[src/rtl/dmem_pkg.sv]
// Shared types and constants for the data-memory responder.
package dmem_pkg;

  typedef enum logic [1:0] {
    IDLE   = 2'd0,
    ACCESS = 2'd1,
    RESP   = 2'd2
  } dmem_state_e;

  localparam int unsigned TIMEOUT_CYCLES = 255;
  localparam logic [15:0] DEAD_DATA      = 16'hDEAD;

endpackage

[src/rtl/dmem_timer.sv]
// Access watchdog: counts ACCESS cycles without ack and flags the last one.
module dmem_timer
  import dmem_pkg::*;
(
  input  logic clk,
  input  logic rst_n,
  input  logic clear,
  input  logic enable,
  output logic expired
);

  localparam logic [7:0] LAST_COUNT = 8'(TIMEOUT_CYCLES - 1);

  logic [7:0] count_q;
  logic [7:0] count_d;

  // Clear wins over enable so a new access always starts from zero.
  always_comb begin
    count_d = count_q;
    if (clear) begin
      count_d = 8'd0;
    end else if (enable) begin
      count_d = count_q + 8'd1;
    end else begin
      count_d = count_q;
    end
  end

  always_ff @(posedge clk or negedge rst_n) begin
    if (!rst_n) begin
      count_q <= 8'd0;
    end else begin
      count_q <= count_d;
    end
  end

  // Asserted during the cycle in which the count would reach TIMEOUT_CYCLES.
  assign expired = enable && (count_q == LAST_COUNT);

endmodule

[src/rtl/dmem_responder.sv]
// MEM-stage bus responder: stalls the pipeline while a load/store runs on the bus.
// Optional access timeout is compiled in with DMEM_TIMEOUT_EN.
module dmem_responder
  import dmem_pkg::*;
(
  input  logic        clk,
  input  logic        rst_n,
  input  logic        mem_re,
  input  logic        mem_we,
  input  logic        mem_sel,
  input  logic [15:0] d_addr,
  input  logic [15:0] wrt_data,
  output logic        stall,
  output logic [15:0] rd_data,
  output logic        bus_req,
  output logic        bus_we,
  output logic        bus_sel,
  output logic [15:0] bus_addr,
  output logic [15:0] bus_wdata,
  input  logic        bus_ack,
  input  logic [15:0] bus_rdata,
  output logic        bus_err
);

  dmem_state_e state_q, state_d;

  logic        bus_req_q, bus_req_d;
  logic        bus_we_q, bus_we_d;
  logic        bus_sel_q, bus_sel_d;
  logic [15:0] bus_addr_q, bus_addr_d;
  logic [15:0] bus_wdata_q, bus_wdata_d;
  logic [15:0] rd_data_q, rd_data_d;
  logic        bus_err_d;
  logic        stall_s;
  logic        req_s;
  logic        timeout_s;

  assign req_s = mem_re | mem_we;

`ifdef DMEM_TIMEOUT_EN
  logic bus_err_q;

  dmem_timer u_timer (
    .clk     (clk),
    .rst_n   (rst_n),
    .clear   ((state_q == IDLE) && req_s),
    .enable  ((state_q == ACCESS) && !bus_ack),
    .expired (timeout_s)
  );

  always_ff @(posedge clk or negedge rst_n) begin
    if (!rst_n) begin
      bus_err_q <= 1'b0;
    end else begin
      bus_err_q <= bus_err_d;
    end
  end

  assign bus_err = bus_err_q;
`else
  assign timeout_s = 1'b0;
  assign bus_err   = 1'b0;
`endif

  always_ff @(posedge clk or negedge rst_n) begin
    if (!rst_n) begin
      state_q <= IDLE;
    end else begin
      state_q <= state_d;
    end
  end

  always_comb begin
    state_d = state_q;
    case (state_q)
      IDLE: begin
        if (req_s) state_d = ACCESS;
        else       state_d = IDLE;
      end
      ACCESS: begin
        if (bus_ack || timeout_s) state_d = RESP;
        else                      state_d = ACCESS;
      end
      RESP:    state_d = IDLE;
      default: state_d = IDLE;
    endcase
  end

  // Stall is combinational so the requesting instruction freezes in its first cycle.
  always_comb begin
    stall_s = 1'b0;
    case (state_q)
      IDLE:    stall_s = req_s;
      ACCESS:  stall_s = 1'b1;
      RESP:    stall_s = 1'b0;
      default: stall_s = 1'b0;
    endcase
  end

  assign stall = rst_n & stall_s;

  // Bus request registers are captured once in IDLE and frozen until completion.
  always_comb begin
    bus_req_d   = bus_req_q;
    bus_we_d    = bus_we_q;
    bus_sel_d   = bus_sel_q;
    bus_addr_d  = bus_addr_q;
    bus_wdata_d = bus_wdata_q;
    rd_data_d   = rd_data_q;
    bus_err_d   = 1'b0;
    case (state_q)
      IDLE: begin
        if (req_s) begin
          bus_req_d   = 1'b1;
          bus_we_d    = mem_we;
          bus_sel_d   = mem_sel;
          bus_addr_d  = d_addr;
          bus_wdata_d = wrt_data;
        end else begin
          bus_req_d   = 1'b0;
        end
      end
      ACCESS: begin
        if (bus_ack) begin
          bus_req_d = 1'b0;
          if (!bus_we_q) rd_data_d = bus_rdata;
          else           rd_data_d = rd_data_q;
        end else if (timeout_s) begin
          bus_req_d = 1'b0;
          rd_data_d = DEAD_DATA;
          bus_err_d = 1'b1;
        end else begin
          bus_req_d = 1'b1;
        end
      end
      RESP:    bus_req_d = 1'b0;
      default: bus_req_d = 1'b0;
    endcase
  end

  always_ff @(posedge clk or negedge rst_n) begin
    if (!rst_n) begin
      bus_req_q   <= 1'b0;
      bus_we_q    <= 1'b0;
      bus_sel_q   <= 1'b0;
      bus_addr_q  <= 16'h0000;
      bus_wdata_q <= 16'h0000;
      rd_data_q   <= 16'h0000;
    end else begin
      bus_req_q   <= bus_req_d;
      bus_we_q    <= bus_we_d;
      bus_sel_q   <= bus_sel_d;
      bus_addr_q  <= bus_addr_d;
      bus_wdata_q <= bus_wdata_d;
      rd_data_q   <= rd_data_d;
    end
  end

  assign bus_req   = bus_req_q;
  assign bus_we    = bus_we_q;
  assign bus_sel   = bus_sel_q;
  assign bus_addr  = bus_addr_q;
  assign bus_wdata = bus_wdata_q;
  assign rd_data   = rd_data_q;

endmodule

[config.mk]
export PLATFORM = asap7
export DESIGN_NAME = dmem_responder
export DESIGN_NICKNAME = d
export VERILOG_FILES = /design/src/rtl/dmem_pkg.sv /design/src/rtl/dmem_timer.sv /design/src/rtl/dmem_responder.sv
export SDC_FILE = /design/constraint.sdc
export NUM_CORES = 1
export LEC_CHECK = 0
export BUFFER_PORTS_ARGS = -buffer_cell BUFx2_ASAP7_75t_R
export CAP_MARGIN = 20
export CORE_MARGIN = 1
export CORE_UTILIZATION = 50
export CORNER = BC
export CTS_CLUSTER_DIAMETER = 10
export DETAILED_ROUTE_END_ITERATION = 8
export GPL_TIMING_DRIVEN = 1
export PLACE_DENSITY = 0.79
export SLEW_MARGIN = 0
export SYNTH_ARGS = -nofsm -noshare
export SYNTH_HDL_FRONTEND = slang
export SYNTH_HIERARCHICAL = 1
export SYNTH_MINIMUM_KEEP_SIZE = 0
export SYNTH_SLANG_ARGS = --single-unit
export TNS_END_PERCENT = 10
[constraint.sdc]
# times in ps, capacitances in fF
create_clock -name clk -period 210 [get_ports clk]
set_input_delay 42 -clock clk [delete_from_list [all_inputs] [get_ports clk]]
set_output_delay 42 -clock clk [all_outputs]
set_load 2 [all_outputs]
==> results.sh, run 1 <==
export IMPL_end_kind="output port"
export IMPL_timing_slew_headroom=0.639
export IMPL_antenna_cells=0
export IMPL_root_buffer="BUFx2"
export IMPL_worst_pin_slew_ps=115
export IMPL_synth_seq_cells=52
export IMPL_finalSetupTns_ps=0
export IMPL_cp_start_kind="flop"
export IMPL_post_cts_resized=0
export IMPL_r2r_slack_ps=36
export IMPL_die_area_um2=105
export IMPL_design_area_um2=45.3
export IMPL_clockBufferDepth=2
export IMPL_grt_overflow=0
export IMPL_use_m3=0.143
export IMPL_dr_pass1_iters=4
export IMPL_worst_ep_arrival_time_ps=161
export IMPL_hold_depth=2
export IMPL_top_usage_layer="M2"
export IMPL_netlist_area_um2=34.0
export IMPL_grt_pass1_vias=2408
export IMPL_ios=107
export IMPL_power_leakage_uw=0.0183
export IMPL_die_y_um=10.2
export IMPL_grt_max_degree=53
export IMPL_routed_via_count=2545
export IMPL_yosysWarnings=32
export IMPL_htree_levels=2
export IMPL_r2r_start="state_q[1]$_DFF_PN0_"
export IMPL_post_route_min_period_ps=203
export IMPL_ir_worst_vdd_uv=7700
export IMPL_area_growth_pct=33.3
export IMPL_port_buffers=105
export IMPL_final_util=0.681
export IMPL_hold_buffers=0
export IMPL_powerDensity_nw_per_um2=38000
export IMPL_max_stage_delay_ps=54
export IMPL_wire_per_inst_um=1.54
export IMPL_cp_required_ps=168
export IMPL_regToRegEndpoint="bus_addr[1]$_DFFE_PN0P_"
export IMPL_synth_cells=230
export IMPL_r2r_cells=4
export IMPL_track_usage=0.0816
export IMPL_fin_skew_ps=4.16
export IMPL_fin_nets=440
export IMPL_core_area_um2=66.5
export IMPL_finalCritPeriodShare=0.966
export IMPL_gp_congestion=0.536
export IMPL_slowest_stage="DFFASRHQNx1"
export IMPL_path_clk_slew_ps=32
export IMPL_post_synth_num_cell_types=22
export IMPL_hp_start="wrt_data[13]"
export IMPL_cp_max_fo=5
export IMPL_routed_wl_um=689
export IMPL_start_util=0.511
export IMPL_crit_chain="INVx1 > OR3x1 > AND3x1 > BUFx2"
export IMPL_dpl_instance_area_um2=44.5
export IMPL_cts_made_buffers=5
export IMPL_hpwl_um=527
export IMPL_hold_violations=0
export IMPL_layout_drive_gt1_share=0.347
export IMPL_cap_violations=0
export IMPL_min_to="bus_wdata[13]$_DFFE_PN0P_"
export IMPL_routed_via_density=5.71
export IMPL_clkLatencyLatePin_ps=41
export IMPL_die_w_um=10.2
export IMPL_cts_tree="built"
export IMPL_cts_sinks=52
export IMPL_outcome="complete, no violations"
export IMPL_grt_util_m4=0.0537
export IMPL_rows=30
export IMPL_rsz0062_at_grt="no"
export IMPL_setup_viol=0
export IMPL_detail_route_antenna_nets=0
export IMPL_fmax_ghz=4.93
export IMPL_drt_iter0_drc=72
export IMPL_seq_area_frac_synth=0.580
export IMPL_slew_viol_final=0
export IMPL_power_uw=1720
export IMPL_synth_avg_cell_area_um2=0.148
export IMPL_grt_pass1_wl_um=1080
export IMPL_hold_class="input pin to flop"
export IMPL_m2_usage=0.174
export IMPL_crit_type="flop to output port"
export IMPL_drc_errors=0
[Yosys cell counts, drive strengths merged]
cell / n / share of area
INV: 56 / 0.073
AO21: 47 / 0.13
AND3: 3 / 0.0077
NAND2: 1 / 0.0026
AND5: 16 / 0.055
TIEHI: 1 / 0.0013
DFFASRHQN: 52 / 0.58
NOR2: 32 / 0.082
OA21: 1 / 0.0030
OA211: 2 / 0.0069
TIELO: 1 / 0.0013
OR3: 1 / 0.0026
AO32: 1 / 0.0034
OR4: 1 / 0.0034
BUF: 14 / 0.048
AOI21: 1 / 0.0034
[registers in the layout, summed over array words and instances, names as in the netlist]
signal / flops
rd_data: 16
bus_sel: 1
bus_we: 1
bus_wdata: 16
state_q: 2
bus_addr: 16
[logic make-up (layout without fill, tap and decap cells)]
logic type	after synthesis	in the layout	share of synthesized area
compound gates	52	52	0.142
flops	52	52	0.580
other cells	2	53	0.00258
simple gates	54	54	0.154
buf+inv	70	175	0.121
[cell type report]
type	instances	area (um^2)
multi-input cells	106	10.0
clock buffers	7	0.671
inverters	56	2.48
repair buffers	112	8.33
flip-flops and latches	52	19.7
tie cells	53	2.32
fillers	380	21.2
well taps	60	1.75
[worst max-delay path, delay by kind of cell (launching register included)]
kind,cells,cell delay [ps]
simple gates,2,37
buf+inv,2,29
flops,1,54
[layout by cell type (no fill, tap or decap), types with 2 or more instances in the layout]
master | synthesis | layout
TIEHIx1 | 1 | 52
AO21x2 | 10 | 10
OA211x2 | 2 | 2
AO21x1 | 37 | 37
BUFx3 | 2 | 6
NOR2x1 | 32 | 32
DFFASRHQNx1 | 52 | 52
INVx1 | 55 | 55
AND5x1 | 16 | 16
BUFx2 | 5 | 111
AND3x1 | 3 | 3
[metrics by stage]
stage	instances	worst slack [ps]	hold WS [ps]
final	446	7.15	9.61
after global routing	446	1.47	6.83
after CTS	445	4.84	9.18
after detailed placement	438	41.1	40.8
after global placement	438	44.2	39.5
after floorplan	281	54.3	25.1
[repair_timing]
| action | 4_1_cts | 5_1_grt |
|---|---|---|
| setup buffers | 0 | 1 |
| endpoints found under the hold margin | 0 | 0 |
| setup endpoints to repair | 0 | 1 |
[metal layers]
metal | vias up | wire, um
M2 | 1303 | 227
M6 | 0 | 0
M3 | 200 | 296
M1 | 985 | -
M7 | - | 0
M5 | 0 | 47
M4 | 57 | 118
[how the worst max path moves through the flow]
| stage | start | to | slack (ps) |
|---|---|---|---|
| finish | state_q[0]$_DFF_PN0_ | stall | 7 |
| detailed placement | state_q[1]$_DFF_PN0_ | bus_addr[1]$_DFFE_PN0P_ | 41 |
| floorplan | state_q[0]$_DFF_PN0_ | stall | 54 |
| global route | state_q[0]$_DFF_PN0_ | stall | 1 |
| global placement | state_q[1]$_DFF_PN0_ | bus_addr[1]$_DFFE_PN0P_ | 44 |
| CTS | state_q[0]$_DFF_PN0_ | stall | 5 |
[power by group]
group          leakage [uW]  internal (uW)  switching (uW)
logic                0.0119            399             412
registers           0.00597            619             113
clock network      0.000489           70.9             109
total                0.0183           1090             634
Power figures use the tool's default switching activity.
==> inputs of run 2 (changes only) <==
--- a/config.mk
+++ b/config.mk
@@ -7,6 +7,7 @@
 export LEC_CHECK = 0
 export BUFFER_PORTS_ARGS = -buffer_cell BUFx2_ASAP7_75t_R
 export CAP_MARGIN = 20
+export CORE_ASPECT_RATIO = 0.6
 export CORE_MARGIN = 1
 export CORE_UTILIZATION = 50
 export CORNER = BC
==> run 2 against run 1 <==
  * Flip-flop and latch count unchanged
  * Largest cell class unchanged
  * Critical endpoint unchanged
  * Wire length up 2.5%
  * Count of clock-buffer cells in the layout unchanged
  * Highest routed layer unchanged
  * First-iteration DRC count fell by 44%
  * Via count up 2.2%
  * Setup slack gained 0.18 ps
==> results.sh, run 2 (synthesis gave the netlist of run 1 again) <==
export IMPL_wire_per_inst_um=1.63
export IMPL_cts_made_buffers=5
export IMPL_hold_class="input pin to flop"
export IMPL_timing_slew_headroom=0.516
export IMPL_port_buffers=105
export IMPL_ir_worst_vdd_uv=19900
export IMPL_cp_required_ps=168
export IMPL_die_y_um=8.39
export IMPL_finalSetupTns_ps=0
export IMPL_grt_pass1_wl_um=1100
export IMPL_final_common_cell="BUFx2"
export IMPL_dpl_instance_area_um2=44.3
export IMPL_clockBufferDepth=2
export IMPL_grt_max_degree=53
export IMPL_cap_violations=0
export IMPL_postCtsSetupBuffers=0
export IMPL_dr_pass1_iters=4
export IMPL_hold_violations=0
export IMPL_cp_start_kind="flop"
export IMPL_grt_overflow=0
export IMPL_powerDensity_nw_per_um2=38400
export IMPL_regToRegEndpoint="bus_addr[1]$_DFFE_PN0P_"
export IMPL_setup_viol=0
export IMPL_finalCritPeriodShare=0.965
export IMPL_fin_skew_ps=3.31
export IMPL_multi_input_area_um2=10.0
export IMPL_hp_start="wrt_data[14]"
export IMPL_r2r_slack_ps=41
export IMPL_post_route_min_period_ps=203
export IMPL_worst_ep_arrival_time_ps=161
export IMPL_outcome="complete, no violations"
export IMPL_routed_wl_um=706
export IMPL_crit_type="flop to output port"
export IMPL_routed_via_density=6.02
export IMPL_die_w_um=12.6
export IMPL_end_kind="output port"
export IMPL_gp_congestion=0.540
export IMPL_grt_pass1_vias=2370
export IMPL_cp_max_fo=6
export IMPL_routed_via_count=2602
export IMPL_root_buffer="BUFx2"
export IMPL_hold_buffers=0
export IMPL_cts_tree="built"
export IMPL_rsz0062_at_grt="no"
export IMPL_rows=23
export IMPL_design_area_um2=45.0
export IMPL_drt_iter0_drc=40
export IMPL_layout_drive_gt1_share=0.347
export IMPL_core_area_um2=65.7
export IMPL_fillers=353
export IMPL_instances_no_fill=432
export IMPL_r2r_start="state_q[0]$_DFF_PN0_"
export IMPL_min_to="bus_wdata[14]$_DFFE_PN0P_"
export IMPL_post_cts_resized=0
export IMPL_fin_nets=440
export IMPL_hpwl_um=555
export IMPL_r2r_cells=4
export IMPL_htree_levels=2
export IMPL_slew_viol_final=0
export IMPL_die_area_um2=106
export IMPL_worst_pin_slew_ps=155
export IMPL_track_usage=0.0810
export IMPL_drc_errors=0
export IMPL_mostFrequentLayoutCells="BUFx2 (111), INVx1 (55), DFFASRHQNx1 (52), TIEHIx1 (52), AO21x1 (37)"
export IMPL_hold_depth=2
export IMPL_power_leakage_uw=0.0184
export IMPL_antenna_cells=0
export IMPL_detail_route_antenna_nets=0
export IMPL_start_util=0.517
export IMPL_clkLatencyLatePin_ps=40
export IMPL_path_clk_slew_ps=33
export IMPL_placedCellCount=425
export IMPL_cts_sinks=52
export IMPL_ios=107
export IMPL_regArea_um2=19.7
export IMPL_fmax_ghz=4.93
export IMPL_area_growth_pct=32.3
==> run 2: changes by cell type in the layout (fill, tap and decap cells not counted) <==
cell    before  now
BUFx3        6    5
BUFx6f       1    2
==> run 2: per-stage QoR <==
step	utilization	hold WS, ps	setup WS (ps)	total power [uW]
detailed placement	0.674	39.6	47.0	1560
global placement	0.674	39.9	49.5	1550
finish	0.684	8.80	7.33	1730
global route	0.684	7.67	1.24	1780
floorplan	-	25.1	54.3	1300
CTS	0.684	9.19	7.42	1740
==> run 2: power by group <==
part,total [uW],switching [uW],internal [uW]
Sequential,732,113,619
Clock,180,109,71.0
Combinational,816,416,400
Total,1730,637,1090
==> run 2: worst max-delay path, cell delays in order (launching register included) <==
cell	delay, ps
DFFASRHQNx1	56
INVx1	12
OR3x1	23
AND3x1	14
BUFx2	15
==> run 2: layout make-up <==
type                       count  share of cell area
tie                           53              0.0516
tap                           46              0.0298
multi-input combinational    106               0.223
sequential                    52               0.439
clock buffer                   7              0.0149
timing repair buffer         112               0.187
inverter                      56              0.0551
==> run 2: routing by layer <==
layer,routed length (um),track usage,vias to the layer above
M4,93,0.0365,58
M7,0,0,-
M1,-,-,985
M3,287,0.136,248
M6,0,0,0
M5,49,0.0333,0
M2,275,0.198,1311
==> run 2: worst max path at each step <==
| stage | start | end | slack (ps) | cells past startpoint |
|---|---|---|---|---|
| 6_report | state_q[0]$_DFF_PN0_ | stall | 7 | 4 |
| 2_1_floorplan | state_q[0]$_DFF_PN0_ | stall | 54 | 3 |
| 3_5_place_dp | bus_ack | rd_data[0]$_DFFE_PN0P_ | 47 | 4 |
| 5_1_grt | state_q[0]$_DFF_PN0_ | stall | 1 | 4 |
| 3_3_place_gp | bus_ack | rd_data[0]$_DFFE_PN0P_ | 49 | 4 |
| 4_1_cts | state_q[0]$_DFF_PN0_ | stall | 7 | 4 |
==> inputs of run 3 (changes only) <==
--- a/config.mk
+++ b/config.mk
@@ -7,7 +7,7 @@
 export LEC_CHECK = 0
 export BUFFER_PORTS_ARGS = -buffer_cell BUFx2_ASAP7_75t_R
 export CAP_MARGIN = 20
-export CORE_ASPECT_RATIO = 0.6
+export CORE_ASPECT_RATIO = 1.2
 export CORE_MARGIN = 1
 export CORE_UTILIZATION = 50
 export CORNER = BC
==> run 3 against run 2 <==
  * Largest power group unchanged
  * Setup slack improved by 0.96 ps
  * Fmax up 0.48%
  * Count of clock-buffer cells in the layout grew 1
==> results.sh, run 3 (synthesis gave the netlist of run 1 again) <==
export IMPL_outcome="complete, no violations"
export IMPL_power_leakage_uw=0.0183
export IMPL_regArea_um2=19.7
export IMPL_start_util=0.512
export IMPL_cts_made_buffers=5
export IMPL_layout_drive_gt1_share=0.349
export IMPL_cts_sinks=52
export IMPL_die_area_um2=105
export IMPL_grt_pass1_wl_um=1130
export IMPL_grt_max_degree=53
export IMPL_ios=107
export IMPL_htree_levels=2
export IMPL_cp_start_kind="flop"
export IMPL_regToRegEndpoint="bus_addr[1]$_DFFE_PN0P_"
export IMPL_slowest_stage="DFFASRHQNx1"
export IMPL_fmax_ghz=4.96
export IMPL_drt_iter0_drc=62
export IMPL_r2r_cells=5
export IMPL_core_area_um2=66.4
export IMPL_post_route_min_period_ps=202
export IMPL_final_common_cell="BUFx2"
export IMPL_placedCellCount=444
export IMPL_instances_no_fill=453
export IMPL_clkLatencyLatePin_ps=41
export IMPL_fin_skew_ps=3.59
export IMPL_cp_required_ps=168
export IMPL_hold_violations=0
export IMPL_drc_errors=0
export IMPL_cap_violations=0
export IMPL_detail_route_antenna_nets=0
export IMPL_finalSetupTns_ps=0
export IMPL_worst_pin_slew_ps=109
export IMPL_port_buffers=105
export IMPL_grt_overflow=0
export IMPL_hold_buffers=0
export IMPL_die_w_um=9.52
export IMPL_clockBufferDepth=2
export IMPL_hp_start="d_addr[0]"
export IMPL_finalCritPeriodShare=0.961
export IMPL_r2r_start="state_q[0]$_DFF_PN0_"
export IMPL_antenna_cells=0
export IMPL_fillers=394
export IMPL_hpwl_um=523
export IMPL_worst_ep_arrival_time_ps=160
export IMPL_setup_viol=0
export IMPL_grt_pass1_vias=2602
export IMPL_cts_tree="built"
export IMPL_rows=33
export IMPL_routed_via_density=5.70
export IMPL_die_y_um=11.0
export IMPL_path_clk_slew_ps=31
export IMPL_area_growth_pct=33.9
export IMPL_r2r_slack_ps=27
export IMPL_fin_nets=440
export IMPL_slew_viol_final=0
export IMPL_max_stage_delay_ps=54
export IMPL_min_to="bus_addr[0]$_DFFE_PN0P_"
export IMPL_cp_top_family="flip-flops"
export IMPL_ir_worst_vdd_uv=8950
export IMPL_crit_chain="INVx1 > OR3x1 > AND3x1 > BUFx2"
export IMPL_gp_congestion=0.539
export IMPL_routed_wl_um=690
export IMPL_post_cts_resized=0
export IMPL_timing_slew_headroom=0.659
export IMPL_hold_class="input pin to flop"
export IMPL_crit_type="flop to output port"
export IMPL_routed_via_count=2583
export IMPL_final_util=0.685
export IMPL_wire_per_inst_um=1.52
export IMPL_rsz0062_at_grt="no"
export IMPL_critPathBufInv=2
export IMPL_dr_pass1_iters=4
export IMPL_hold_depth=2
export IMPL_powerDensity_nw_per_um2=37800
export IMPL_multi_input_area_um2=10.0
export IMPL_track_usage=0.0823
export IMPL_mostFrequentLayoutCells="BUFx2 (112), INVx1 (55), DFFASRHQNx1 (52), TIEHIx1 (52), AO21x1 (37)"
export IMPL_end_kind="output port"
export IMPL_root_buffer="BUFx2"
export IMPL_cp_max_fo=5
run 3: changes by cell type in the layout (fill, tap and decap cells not counted), sizes merged:
cell  delta
BUF      +1
run 3: how the worst max path moves through the flow:
stage / from / endpoint / cells past startpoint
2_1_floorplan: state_q[0]$_DFF_PN0_ / stall / 3
3_3_place_gp: state_q[1]$_DFF_PN0_ / bus_addr[1]$_DFFE_PN0P_ / 4
3_5_place_dp: state_q[1]$_DFF_PN0_ / bus_addr[1]$_DFFE_PN0P_ / 4
4_1_cts: state_q[0]$_DFF_PN0_ / stall / 4
5_1_grt: state_q[0]$_DFF_PN0_ / stall / 4
6_report: state_q[0]$_DFF_PN0_ / stall / 4
run 3: through the flow:
step / hold WS, ps / instance area, um^2 / total power, uW / worst slack, ps
final: 9.52 / 45.5 / 1720 / 8.29
after global routing: 6.48 / 45.5 / 1780 / 2.92
after CTS: 8.75 / 45.4 / 1730 / 5.15
after detailed placement: 39.7 / 44.7 / 1550 / 40.4
after global placement: 39.5 / 44.7 / 1540 / 43.7
after floorplan: 25.1 / 36.2 / 1300 / 54.3
run 3: timing repair:
item | 4_1_cts | 5_1_grt
hold endpoints to repair | 0 | 0
endpoints found under the setup margin | 0 | 1
setup buffers | 0 | 1
run 3: layout make-up:
| cell class | count | share of cell area |
|---|---|---|
| sequential | 52 | 0.433 |
| multi-input combinational | 106 | 0.221 |
| timing repair buffer | 112 | 0.183 |
| inverter | 56 | 0.0545 |
| tie | 53 | 0.0510 |
| tap | 66 | 0.0423 |
| clock buffer | 8 | 0.0151 |
run 3: report_power, final:
group | total (uW) | switching (uW) | internal, uW
clock | 177 | 111 | 66.0
sequential | 732 | 113 | 619
combinational | 811 | 411 | 399
total | 1720 | 635 | 1080
run 3: per-layer routing:
layer	wire length [um]	global-route usage	up-vias
M3	312	0.157	179
M6	0	0	0
M7	0	0	-
M4	105	0.0455	54
M1	-	-	986
M5	42	0.0356	0
M2	228	0.170	1364
